**config.mk**
```make
export PLATFORM = asap7
export DESIGN_NAME = tt_sweep_ctrl
export DESIGN_NICKNAME = d
export VERILOG_FILES = /design/src/rtl/tt_sweep_ctrl.sv
export SDC_FILE = /design/constraint.sdc
export NUM_CORES = 1
export LEC_CHECK = 0
export BUFFER_PORTS_ARGS = -buffer_cell BUFx2_ASAP7_75t_R
export CAP_MARGIN = 10
export CORE_MARGIN = 1.5
export CORE_UTILIZATION = 55
export CORNER = WC
export DETAILED_ROUTE_END_ITERATION = 10
export PLACE_DENSITY = 0.78
export SYNTH_ARGS = -nofsm -noshare
export SYNTH_HDL_FRONTEND = slang
export SYNTH_SLANG_ARGS = --single-unit
```
**constraint.sdc**
```tcl
# times in ps, capacitances in fF
create_clock -name clk -period 625 [get_ports clk]
set_clock_uncertainty 15 [all_clocks]
set_input_delay 156.25 -clock clk [delete_from_list [all_inputs] [get_ports clk]]
set_output_delay 156.25 -clock clk [all_outputs]
set_load 3 [all_outputs]
```
**src/rtl/tt_sweep_ctrl.sv**
```systemverilog
// Truth-table sweep sequencer: drives all 8 input vectors into one 3-input gate and checks its output table.
// Optional macro TT_SWEEP_STOP_ON_FAIL_EN: abort at the first wrong bit and report it on fail_idx.
module tt_sweep_ctrl #(
  parameter logic [7:0]  EXPECTED = 8'hD2,
  parameter int unsigned SETTLE   = 4,
  parameter int unsigned WAIT_W   = 8
) (
  input  logic       clk,
  input  logic       rst,
  input  logic       start,
  output logic       in1,
  output logic       in2,
  output logic       in3,
  input  logic       dut_out,
  output logic       busy,
  output logic       done,
  output logic       pass,
  output logic [7:0] observed,
  output logic [7:0] mismatch
`ifdef TT_SWEEP_STOP_ON_FAIL_EN
  ,
  output logic [2:0] fail_idx
`endif
);

  typedef enum logic [1:0] {
    S_IDLE,
    S_WAIT,
    S_SAMPLE,
    S_DONE
  } state_t;

  localparam logic [WAIT_W-1:0] SETTLE_LAST = WAIT_W'(SETTLE - 1);

  state_t            state;
  logic [2:0]        idx;
  logic [WAIT_W-1:0] wait_cnt;

  logic [7:0] obs_nxt;
  logic [7:0] mm_nxt;
  logic       pass_nxt;
  logic       fail_now;
  logic       finish_now;

  assign {in1, in2, in3} = idx;

  // Result flags are formed from the table including the bit being sampled,
  // so pass/mismatch are already valid in the same cycle done is high.
  always_comb begin
    obs_nxt       = observed;
    obs_nxt[~idx] = dut_out;
    fail_now      = 1'b0;
`ifdef TT_SWEEP_STOP_ON_FAIL_EN
    fail_now      = (dut_out != EXPECTED[~idx]);
    mm_nxt        = obs_nxt ^ (EXPECTED & (8'hFF << ~idx));
`else
    mm_nxt        = obs_nxt ^ EXPECTED;
`endif
    pass_nxt      = !fail_now && (obs_nxt == EXPECTED);
    finish_now    = fail_now || (idx == 3'd7);
  end

  always_ff @(posedge clk or posedge rst) begin
    if (rst) begin
      state    <= S_IDLE;
      idx      <= '0;
      wait_cnt <= '0;
      busy     <= 1'b0;
      done     <= 1'b0;
      pass     <= 1'b0;
      observed <= '0;
      mismatch <= '0;
`ifdef TT_SWEEP_STOP_ON_FAIL_EN
      fail_idx <= '0;
`endif
    end else begin
      case (state)
        S_IDLE: begin
          if (start) begin
            idx      <= '0;
            wait_cnt <= '0;
            observed <= '0;
            pass     <= 1'b0;
            mismatch <= '0;
            busy     <= 1'b1;
`ifdef TT_SWEEP_STOP_ON_FAIL_EN
            fail_idx <= '0;
`endif
            state    <= S_WAIT;
          end
        end
        S_WAIT: begin
          wait_cnt <= wait_cnt + 1'b1;
          if (wait_cnt == SETTLE_LAST) state <= S_SAMPLE;
        end
        S_SAMPLE: begin
          observed <= obs_nxt;
          if (finish_now) begin
            done     <= 1'b1;
            pass     <= pass_nxt;
            mismatch <= mm_nxt;
`ifdef TT_SWEEP_STOP_ON_FAIL_EN
            if (fail_now) fail_idx <= idx;
`endif
            state    <= S_DONE;
          end else begin
            idx      <= idx + 1'b1;
            wait_cnt <= '0;
            state    <= S_WAIT;
          end
        end
        S_DONE: begin
          done  <= 1'b0;
          busy  <= 1'b0;
          state <= S_IDLE;
        end
        default: state <= S_IDLE;
      endcase
    end
  end

endmodule
```
## Word level (Yosys, flattened, before mapping)

Cells that the tools add are included.

| storage, ports and cells | value |
|---|---|
| logic and storage cells | 60 |
| output and inout port bits | 22 |
| bits in registers | 32 |
| input port bits | 4 |

| cells by class | value |
|---|---|
| muxes and demuxes | 23 |
| eq/ne operators | 10 |
| bitwise logic cells | 2 |
| order comparisons | 2 |
| add/subtract/negate cells | 2 |
| reductions and logical operators | 13 |

Operators by type and width:

| operator | count |
|---|---|
| case mux 8 bit (2 select lines) | 2 |
| 2-to-1 mux 8 bit | 3 |
| case mux 8 bit (3 select lines) | 1 |
| AND reduction 3 bit | 3 |
| adder 8 x 1 -> 8 bit, second input constant | 1 |
| bitwise mux 8 bit | 1 |
| == test 8 x 2 -> 1 bit, second input constant | 1 |
| == test 8 bit, second input constant | 1 |
| != test 2 bit, second input constant | 4 |
| case mux 2 bit (4 select lines) | 1 |
| AND reduction 2 bit | 4 |
| 2-to-1 mux 2 bit | 3 |
| 2-to-1 mux 3 bit | 2 |
| case mux 1 bit (2 select lines) | 3 |
| case mux 3 bit (2 select lines) | 1 |
| nonzero test 2 bit | 3 |
| 2-to-1 mux 1 bit | 5 |
| == test 2 bit, second input constant | 2 |
| less-than comparator 3 x 4 -> 1 bit, second input constant | 1 |
| inverter 4 bit | 1 |
| adder 3 x 1 -> 3 bit, second input constant | 1 |
| demux 1 bit (select 3 bit) | 1 |
| == test 3 bit, second input constant | 1 |
| greater-or-equal comparator 3 x 1 -> 1 bit, second input constant | 1 |
| 5 further kinds | 5 |

## Longest topological paths before layout

Gate-level depths: netlist of run 1.

| logic depth | value |
|---|---|
| depth in word-level cells | 9 |
| gate-level depth with buffers | 8 |

## Least setup slack after synthesis of run 1

No wires, ideal clock.

| path | value |
|---|---|
| path kind | input to register |
| start | in dut_out |
| end | reg pass |
| slack | 190.2 ps |
| arrival | 385.3 ps |
| stages on the path | 6 |
| cells stage by stage | BUFx2 -> INVx1 -> AND4x1 -> AO21x1 -> AND5x1 -> AO31x2 |

| on the way | value |
|---|---|
| cells in the longest elaborated chain, start to end | 4 |

RTL lines:

| element | line | source |
|---|---|---|
| from (decl) | 14 | `input logic dut_out,` |
| bitwise mux 8 bit | 51 | `obs_nxt[~idx] = dut_out;` |
| == test 8 bit | 59 | `pass_nxt = !fail_now && (obs_nxt == EXPECTED);` |
| 2-to-1 mux 1 bit | 98 | `if (finish_now) begin` |
| case mux 1 bit (2 select lines) | 77 | `case (state)` |
| to (signal assigned) | 100 | `pass <= pass_nxt;` |
| to (decl) | 17 | `output logic pass,` |

No other way between the ends. The select of a mux whose other input is x is not followed.
A chain may end at the register's enable or synchronous reset.

## Worst setup path in the final report of run 1

| path | value |
|---|---|
| start | reg idx[0] |
| end | out in3 |

RTL lines:

| element | line | source |
|---|---|---|
| from (decl) | 36 | `logic [2:0] idx;` |
| from (signal assigned) | 107 | `idx <= idx + 1'b1;` |
| to (decl) | 13 | `output logic in3,` |

No word-level cell between the ends.

==> results of run 1 <==
## layer usage
layer  up-vias  GRT usage  share of wire
M5           0    0.01702          0.032
M2         969     0.1425           0.41
M6           0          0              0
M7           -          0              0
M1         689          -              -
M4          16    0.02424           0.10
M3         107     0.1045           0.45
## area by class of cell
| class | count | area (um^2) |
|---|---|---|
| Timing Repair Buffer | 28 | 2.041 |
| Inverter | 31 | 1.473 |
| Tie cell | 32 | 1.400 |
| Fill cell | 255 | 15.57 |
| Clock buffer | 8 | 0.9477 |
| Tap cell | 50 | 1.458 |
| Multi-Input combinational cell | 106 | 11.27 |
| Sequential cell | 32 | 12.13 |
## cells in the final DEF, fill, tap and decap left out, types with 2 or more instances in the layout
cell type    instances
AND2x2               4
AND3x1               6
AND4x1               6
AO21x1              13
AO22x1               4
AO31x2               2
AO32x1               2
AOI21x1              2
BUFx10               2
BUFx2               33
DFFASRHQNx1         32
INVx1               29
NAND2x1              7
NOR2x1               8
OA211x2              2
OA21x2               8
OAI21x1             13
OAI22x1              4
OR2x2                2
OR3x1               12
OR5x1                2
TIEHIx1             32
XNOR2x2              2
## registers in the layout (all words and copies together), names as in the netlist
name	cells
busy	1
idx	3
wait_cnt	8
state	2
observed	8
mismatch	8
done	1
pass	1
## Yosys cell counts (all sizes together)
master and count:
AND2 4, AND3 7, AND4 6, AND5 1
AO21 13, AO22 4, AO31 2, AO32 2
AOI21 2, AOI211 1, BUF 14, DFFASRHQN 32
INV 31, NAND2 8, NOR2 8, OA21 8
OA211 2, OA22 1, OAI21 13, OAI22 4
OR2 2, OR3 12, OR4 1, OR5 2
TIEHI 1, XNOR2 2, XOR2 1
## power groups by stage
stage          Sequential [W]   Clock, W  Combinational, W
2_1_floorplan       0.0000342          0        0.00000245
3_3_place_gp        0.0000342          0        0.00000294
3_5_place_dp        0.0000342          0        0.00000295
4_1_cts             0.0000331  0.0000373        0.00000296
5_1_grt             0.0000331  0.0000388        0.00000322
6_report            0.0000331  0.0000365        0.00000300
## metrics by stage
| stage | instances | area [um^2] | total power, W | utilization |
|---|---|---|---|---|
| after CTS | 287 | 30.72 | 0.00007338 | 0.6636 |
| after detailed placement | 279 | 29.77 | 0.00003716 | 0.6432 |
| final | 287 | 30.72 | 0.00007260 | 0.6636 |
| after floorplan | 215 | 27.67 | 0.00003668 | - |
| after global placement | 279 | 29.77 | 0.00003715 | 0.6432 |
| after global routing | 287 | 30.72 | 0.00007509 | 0.6636 |
## path summary, 6_finish.rpt
kind / from / end / slack (ps)
max: idx[0]$_DFFE_PP0P_ / in3 / 123
min: mismatch[1]$_DFFE_PP0P_ / mismatch[1]$_DFFE_PP0P_ / 65
max reg2reg: state[0]$_DFFE_PP0P_ / idx[1]$_DFFE_PP0P_ / 182
min reg2reg: mismatch[1]$_DFFE_PP0P_ / mismatch[1]$_DFFE_PP0P_ / 65
max in group asynchronous: rst / state[1]$_DFFE_PP0P_ / 432
min in group asynchronous: rst / mismatch[3]$_DFFE_PP0P_ / 110
## cell families (layout without fill, tap and decap cells)
family / Yosys count / count (layout) / synth area share
AO/OA/AOI/OAI: 52 / 52 / 0.2305
AND/OR/NAND/NOR: 51 / 51 / 0.1795
XOR/XNOR: 3 / 3 / 0.01828
flip-flops: 32 / 32 / 0.4609
buffers and inverters: 45 / 67 / 0.1091
other: 1 / 32 / 0.001662
==> impl_metrics.py, run 1 <==
metrics = {
    "status": {
        "status": "finished, final reports clean",
    },
    "routing": {
        "drt-total-wl_um": 441,
        "dr.pass1.iters": 3,
        "vias_per_cell": 6.206,
        "drc": 0,
        "wl_m4_um": 46,
        "m3_length_um": 199,
        "ant_nets": 0,
        "drtIter0Drc": 113,
        "vias": 1781,
        "m2Wirelength_um": 181,
        "route.detailed.wl_per_inst_um": 1.537,
    },
    "worst_setup_path": {
        "slowest_delay_ps": 102,
        "rr_worst_depth": 5,
        "critPathKind": "register to primary output",
        "cp_data_required_time_ps": 454,
        "critPathSlowestCell": "DFFASRHQNx1",
        "crit_cells": 3,
        "crit_arrival_ps": 331,
        "path_cells": "BUFx2, INVx1, BUFx2",
        "cp_common_cell": "BUFx2",
        "worst-path-buf-inv": 3,
        "end_kind": "primary output",
        "cp_top_family": "buffers and inverters",
        "crit_path_start_kind": "register",
        "crit_path_max_fanout": 11,
    },
    "floorplan": {
        "chipWidth_um": 9.917,
        "core_area_um2": 46.29,
        "rows": 25,
        "boundaryPins": 26,
        "start_util": 0.5685,
        "die_y_um": 9.917,
        "die-area_um2": 98.35,
    },
    "clock_network": {
        "ctsResizeCount": 0,
        "cts-root-buf": "BUFx2",
        "cts_tree": "done",
        "cts_buffer_depth": 2,
        "hold_buffers": 0,
        "cts_buffers": 5,
        "clock_sinks": 32,
        "cts_setup_buffers": 0,
        "clk_pin_slew_worst_paths_ps": 47,
        "clk_latency_ps": 74,
        "htree_levels": 2,
    },
    "flow_run": {
        "maxCapViolCount": 0,
    },
    "yosys": {
        "synth.distinct_cells": 34,
        "avgSynthCellArea_um2": 0.1430,
        "syn-instance-count": 184,
        "yosysWarnings": 1,
        "synth_area_leaders": "DFFASRHQNx1, OAI21x1, INVx1",
        "syn-cell-area_um2": 26.32,
        "synth-seq-area-share": 0.4609,
        "ys_ff_latch": 32,
        "yosysTopAreaCell": "DFFASRHQNx1",
        "synth_top_area_frac": 0.4609,
    },
    "sta": {
        "slew_headroom": 0.3518,
        "max_freq_mhz": 1990,
        "hold_viol_final": 0,
        "finalSetupViolCount": 0,
        "hold_ws_ps": 65.37,
        "period_share": 0.8038,
        "setup_slack_ps": 122.6,
        "min_period_ps": 502.4,
        "rsz0062_at_grt": "no",
        "tightest_slew_ps": 207.4,
        "finalSetupTns_ps": 0,
        "drv_slew": 0,
    },
    "worst_hold_path": {
        "worstHoldPathCells": 1,
        "worstHoldPathType": "register to register",
    },
    "global_route": {
        "grt_pass1_vias": 1621,
        "grt-ovfl-total": 0,
        "grt_pass1_wl_um": 763,
        "globalRouteTotalUtil": 0.05864,
        "grt_max_degree": 33,
    },
    "power": {
        "combPwrFrac": 0.041,
        "vdd_drop_max_v": 0.0009593,
        "pwr_density_cell_mw_per_mm2": 2363,
        "switchingPower_w": 0.00001788,
        "p_clk_frac": 0.503,
        "p_leak_nw": 341.8,
        "internal_power_w": 0.00005438,
        "seq_power_share": 0.456,
        "switching_share": 0.2463,
    },
    "place": {
        "place.gp.congestion": 0.5007,
        "io_buffers": 25,
        "dp_slack_ps": 179.4,
        "hpwlAfterDp_um": 334.8,
    },
    "finish": {
        "nNetsFinal": 240,
        "syn_to_final_growth_pct": 16.73,
        "antenna_cells": 0,
        "drive_gt1_frac": 0.2616,
    },
}
No activity file was read; power rests on OpenSTA's default activity.
==> inputs of run 2 (changes only) <==
Clock period 625 ps to 480 ps, I/O delays scaled along.
==> run 2 against run 1 <==
  * Non-clock buffer count up 3
  * Highest routed layer unchanged
  * Register-to-register slack worse by 140 ps
  * Core utilization unchanged
  * Combinational power up 29%
  * First-iteration DRC count down 73%
==> impl_metrics.py, run 2 (synthesis results as in run 1) <==
metrics = {
    "routing": {
        "m2Wirelength_um": 181,
        "route.detailed.wl_per_inst_um": 1.638,
        "vias_per_cell": 6.286,
        "m3_length_um": 221,
        "ant_nets": 0,
        "vias": 1823,
        "drtIter0Drc": 31,
        "drc": 0,
        "wl_m4_um": 56,
        "dr.pass1.iters": 3,
        "drt-total-wl_um": 475,
    },
    "global_route": {
        "grt_max_degree": 33,
        "grt_most_used_layer": "M2",
        "globalRouteTotalUtil": 0.06282,
        "grt_pass1_vias": 1651,
        "gr-usage-m4": 0.02671,
        "grtUsagem3": 0.1147,
        "grt-ovfl-total": 0,
        "grt_util_m2": 0.1469,
        "grt_pass1_wl_um": 808,
    },
    "worst_setup_path": {
        "crit_arrival_ps": 314,
        "slowest_delay_ps": 99,
        "rr_endpoint": "pass$_DFFE_PP0P_",
        "critPathSlowestCell": "DFFASRHQNx1",
        "rrSetupSlack_ps": 40,
        "worst-path-buf-inv": 3,
        "cp_data_required_time_ps": 345,
        "crit_cells": 3,
        "path_cells": "BUFx2, INVx2, BUFx2",
        "critPathKind": "register to primary output",
        "crit_path_max_fanout": 12,
        "cp_common_cell": "BUFx2",
        "end_kind": "primary output",
        "reg2reg_from": "idx[1]$_DFFE_PP0P_",
        "crit_path_start_kind": "register",
        "cp_top_family": "buffers and inverters",
        "rr_worst_depth": 6,
    },
    "clock_network": {
        "cts_buffers": 5,
        "cts_tree": "done",
        "clock_sinks": 32,
        "htree_levels": 2,
        "clk_latency_ps": 76,
        "cts_buffer_depth": 2,
        "cts-root-buf": "BUFx2",
        "clk_pin_slew_worst_paths_ps": 46,
    },
    "place": {
        "hpwlAfterDp_um": 368.2,
        "dpl.cell_count": 282,
        "placement.cell_area_um2": 29.99,
        "io_buffers": 25,
        "place.gp.congestion": 0.5091,
    },
    "power": {
        "p_leak_nw": 342.5,
        "pwr_density_cell_mw_per_mm2": 2762,
        "vdd_drop_max_v": 0.0009914,
    },
    "flow_run": {
        "maxCapViolCount": 0,
    },
    "worst_hold_path": {
        "worstHoldPathCells": 1,
        "worstHoldPathType": "register to register",
        "min_to": "mismatch[4]$_DFFE_PP0P_",
        "min_from": "mismatch[4]$_DFFE_PP0P_",
    },
    "sta": {
        "tightest_slew_ps": 210.2,
        "finalSetupViolCount": 0,
        "period_share": 0.9348,
        "hold_viol_final": 0,
        "finalSetupTns_ps": 0,
        "max_freq_mhz": 2229,
        "rsz0062_at_grt": "no",
        "drv_slew": 0,
        "slew_headroom": 0.3431,
        "min_period_ps": 448.7,
    },
    "finish": {
        "final_common_cell": "BUFx2",
        "drive_gt1_frac": 0.2750,
        "antenna_cells": 0,
        "fin_area_um2": 30.72,
        "final_util": 0.6636,
        "nNetsFinal": 243,
        "syn_to_final_growth_pct": 16.73,
        "multi_input_area_um2": 11.27,
        "num-fill-cells": 277,
        "seqCellArea_um2": 12.13,
        "top_regs": "mismatch (8), observed (8), wait_cnt (8)",
        "final_cell_mix": "BUFx2, DFFASRHQNx1, TIEHIx1",
        "stdcell_count": 290,
    },
    "floorplan": {
        "chipWidth_um": 9.917,
        "core_area_um2": 46.29,
        "start_util": 0.5685,
        "boundaryPins": 26,
        "rows": 25,
        "die-area_um2": 98.35,
        "die_y_um": 9.917,
    },
    "status": {
        "status": "finished, final reports clean",
    },
}
## run 2: cell types whose count changed in the layout (fill, tap and decap cells not counted), sizes merged
cell	previous run	this run
BUF	36	38
INV	31	32
## run 2: worst max-delay path by stage
stage	end	from	slack [ps]
detailed placement	pass$_DFFE_PP0P_	idx[1]$_DFFE_PP0P_	48
finish	in1	idx[2]$_DFFE_PP0P_	31
global route	in1	idx[2]$_DFFE_PP0P_	19
global placement	pass$_DFFE_PP0P_	idx[1]$_DFFE_PP0P_	57
floorplan	idx[1]$_DFFE_PP0P_	idx[2]$_DFFE_PP0P_	81
CTS	in1	idx[2]$_DFFE_PP0P_	13
## run 2: layout make-up
class | count | area share
inverter | 31 | 0.04841
timing repair buffer | 31 | 0.07356
clock inverter | 1 | 0.002373
tie | 32 | 0.04556
sequential | 32 | 0.3949
clock buffer | 7 | 0.02088
multi-input combinational | 106 | 0.3669
tap | 50 | 0.04746
## run 2: stage by stage
stage / hold WS [ps] / total power (W) / worst slack, ps
final: 65.80 / 0.00008486 / 31.31
after floorplan: 64.05 / 0.00004766 / 80.92
after global routing: 63.55 / 0.00008766 / 18.53
after global placement: 66.24 / 0.00004829 / 56.65
after detailed placement: 67.16 / 0.00004832 / 48.25
after CTS: 66.03 / 0.00008515 / 12.76
## run 2: repair_timing
| action | in CTS | in global routing |
|---|---|---|
| gates resized for setup | 0 | 1 |
| setup buffers | 0 | 0 |
| hold buffers | 0 | 0 |
| hold endpoints to repair | 0 | 0 |
| setup endpoints to repair | 0 | 1 |
## run 2: worst register-to-register path, stage delays in order, from the launching register on
cell,delay (ps)
DFFASRHQNx1,129
OR3x1,67
BUFx2,52
NOR2x1,20
AO21x1,32
AND5x1,65
AO31x2,33
## run 2: layer usage
metal | vias to the layer above | part of all wire
M1 | 695 | -
M2 | 993 | 0.38
M3 | 118 | 0.47
M4 | 17 | 0.12
M5 | 0 | 0.034
M6 | 0 | 0
M7 | - | 0
## run 2: report_power, final
part           internal [W]  switching [W]  leakage (nW)    total, W
Sequential        0.0000430              0          78.4   0.0000431
Clock             0.0000174      0.0000205          11.0   0.0000379
Combinational   0.000000444     0.00000316           253  0.00000386
Total             0.0000608      0.0000237           343   0.0000849
==> inputs of run 3 (changes only) <==
Settings changed: CORE_UTILIZATION 55 to 52, PLACE_DENSITY 0.78 to 0.77.
Clock period 480 ps to 410 ps, I/O delays scaled along.
==> run 3 against run 2 <==
  * Sequential share of layout area is 1.4 points lower
  * Largest cell class unchanged
  * Worst setup slack worse by 27 ps
  * Sequential power is 17% higher
==> impl_metrics.py, run 3 (synthesis results as in run 1) <==
metrics = {
    "global_route": {
        "grt_pass1_vias": 1724,
        "grt-ovfl-total": 0,
        "grt_pass1_wl_um": 783,
        "grt_max_degree": 33,
        "globalRouteTotalUtil": 0.05945,
    },
    "sta": {
        "min_period_ps": 405.2,
        "hold_ws_ps": 55.56,
        "setup_slack_ps": 4.804,
        "tightest_slew_ps": 206.7,
        "rsz0062_at_grt": "yes",
        "drv_slew": 0,
        "slew_headroom": 0.3540,
        "hold_viol_final": 0,
        "max_freq_mhz": 2468,
        "finalSetupViolCount": 0,
        "period_share": 0.9883,
    },
    "status": {
        "status": "finished, final reports clean",
    },
    "worst_setup_path": {
        "crit_path_start_kind": "register",
        "slowest_delay_ps": 121,
        "cp_top_family": "simple AND/OR/NAND/NOR gates",
        "crit_path_max_fanout": 4,
        "crit_arrival_ps": 435,
        "critPathSlowestCell": "DFFASRHQNx1",
        "cp_data_required_time_ps": 440,
        "critPathKind": "register to register",
        "path_cells": "OR3x1, AND3x2, OA211x2, XNOR2x2, AND2x2",
        "worst-path-buf-inv": 0,
        "end_kind": "register",
    },
    "worst_hold_path": {
        "worstHoldPathType": "input pin to asynchronous set/reset pin",
    },
    "floorplan": {
        "core_area_um2": 47.75,
        "start_util": 0.5512,
        "die-area_um2": 102.3,
        "boundaryPins": 26,
        "chipWidth_um": 10.11,
        "rows": 25,
        "die_y_um": 10.11,
    },
    "finish": {
        "drive_gt1_frac": 0.3175,
        "multi_input_area_um2": 11.36,
        "syn_to_final_growth_pct": 20.89,
        "stdcell_count": 302,
        "num-fill-cells": 266,
        "seqCellArea_um2": 12.13,
        "antenna_cells": 0,
        "final_common_cell": "BUFx2",
        "final_util": 0.6663,
        "nNetsFinal": 255,
        "top_regs": "mismatch (8), observed (8), wait_cnt (8)",
        "final_cell_mix": "BUFx2, DFFASRHQNx1, TIEHIx1",
    },
    "clock_network": {
        "clock_sinks": 32,
        "cts-root-buf": "BUFx2",
        "clk_pin_slew_worst_paths_ps": 46,
        "cts_buffers": 5,
        "clk_latency_ps": 74,
        "cts_buffer_depth": 2,
        "cts_tree": "done",
        "htree_levels": 2,
    },
    "routing": {
        "drtIter0Drc": 52,
        "m2Wirelength_um": 189,
        "wl_m4_um": 56,
        "vias": 1875,
        "m3_length_um": 211,
        "dr.pass1.iters": 3,
        "drt-total-wl_um": 473,
        "route.detailed.wl_per_inst_um": 1.566,
        "drc": 0,
        "ant_nets": 0,
        "vias_per_cell": 6.209,
    },
    "place": {
        "dpl.cell_count": 290,
        "hpwlAfterDp_um": 365.8,
        "dp_slack_ps": 12.37,
        "place.gp.congestion": 0.5001,
        "io_buffers": 25,
    },
    "power": {
        "pwr_density_cell_mw_per_mm2": 3055,
        "total_power_w": 0.00009718,
        "vdd_drop_max_v": 0.0008948,
        "p_leak_nw": 375.3,
    },
    "flow_run": {
        "maxCapViolCount": 0,
    },
}
-- run 3: changes by cell type in the layout (fill, tap and decap cells not counted) --
cell | before | now
BUFx3 | 0 | 4
BUFx10 | 1 | 0
INVx3 | 1 | 0
BUFx8 | 0 | 1
INVx2 | 2 | 4
BUFx2 | 37 | 45
INVx1 | 28 | 26
OR2x2 | 2 | 1
OR2x6 | 0 | 1
BUFx6f | 0 | 1
-- run 3: final cells by class --
| class | count | share of cell area |
|---|---|---|
| clock buffers | 8 | 0.02154 |
| inverters | 31 | 0.04766 |
| multi-input cells | 106 | 0.3570 |
| flip-flops and latches | 32 | 0.3813 |
| well taps | 50 | 0.04583 |
| tie cells | 32 | 0.04400 |
| repair buffers | 43 | 0.1027 |
-- run 3: power by group --
part	total [W]	switching, W	internal, W
registers	0.0000504	0	0.0000503
clock network	0.0000423	0.0000225	0.0000198
logic	0.00000447	0.00000366	0.000000520
total	0.0000972	0.0000262	0.0000706
-- run 3: stage by stage --
stage / setup TNS (ps) / instance area, um^2
after floorplan: 0 / 27.67
after global placement: 0 / 30.66
after detailed placement: 0 / 30.66
after CTS: 0 / 31.35
after global routing: -6.599 / 31.81
final: 0 / 31.81
-- run 3: worst paths after layout --
kind                                         start                       to  slack, ps  depth (start not counted)
max                             idx[1]$_DFFE_PP0P_  wait_cnt[5]$_DFFE_PP0P_          5                          5
max reg2reg                     idx[1]$_DFFE_PP0P_  wait_cnt[5]$_DFFE_PP0P_          5                          5
max in group asynchronous                      rst       idx[1]$_DFFE_PP0P_        270                          2
min                                            rst  mismatch[6]$_DFFE_PP0P_         56                          2
min reg2reg                mismatch[2]$_DFFE_PP0P_  mismatch[2]$_DFFE_PP0P_         66                          1
min in group clk                           dut_out  mismatch[0]$_DFFE_PP0P_         59                          2
-- run 3: per-layer routing --
metal / GRT usage / share of wire / vias up
M6: 0 / 0 / 0
M5: 0.02127 / 0.036 / 0
M2: 0.1389 / 0.40 / 1014
M4: 0.02216 / 0.12 / 16
M7: 0 / 0 / -
M3: 0.1091 / 0.45 / 126
M1: - / - / 719
-- run 3: repair_timing --
| action | CTS | global route |
|---|---|---|
| endpoints found under the setup margin | 0 | 10 |
| setup buffers | 0 | 4 |
| hold buffers | 0 | 0 |
| resized for setup | 0 | 7 |
-- run 3: worst register-to-register path, stage delays in order (launching register included) --
cell and delay, ps:
DFFASRHQNx1 121, OR3x1 66, AND3x2 39, OA211x2 60, XNOR2x2 48, AND2x2 28
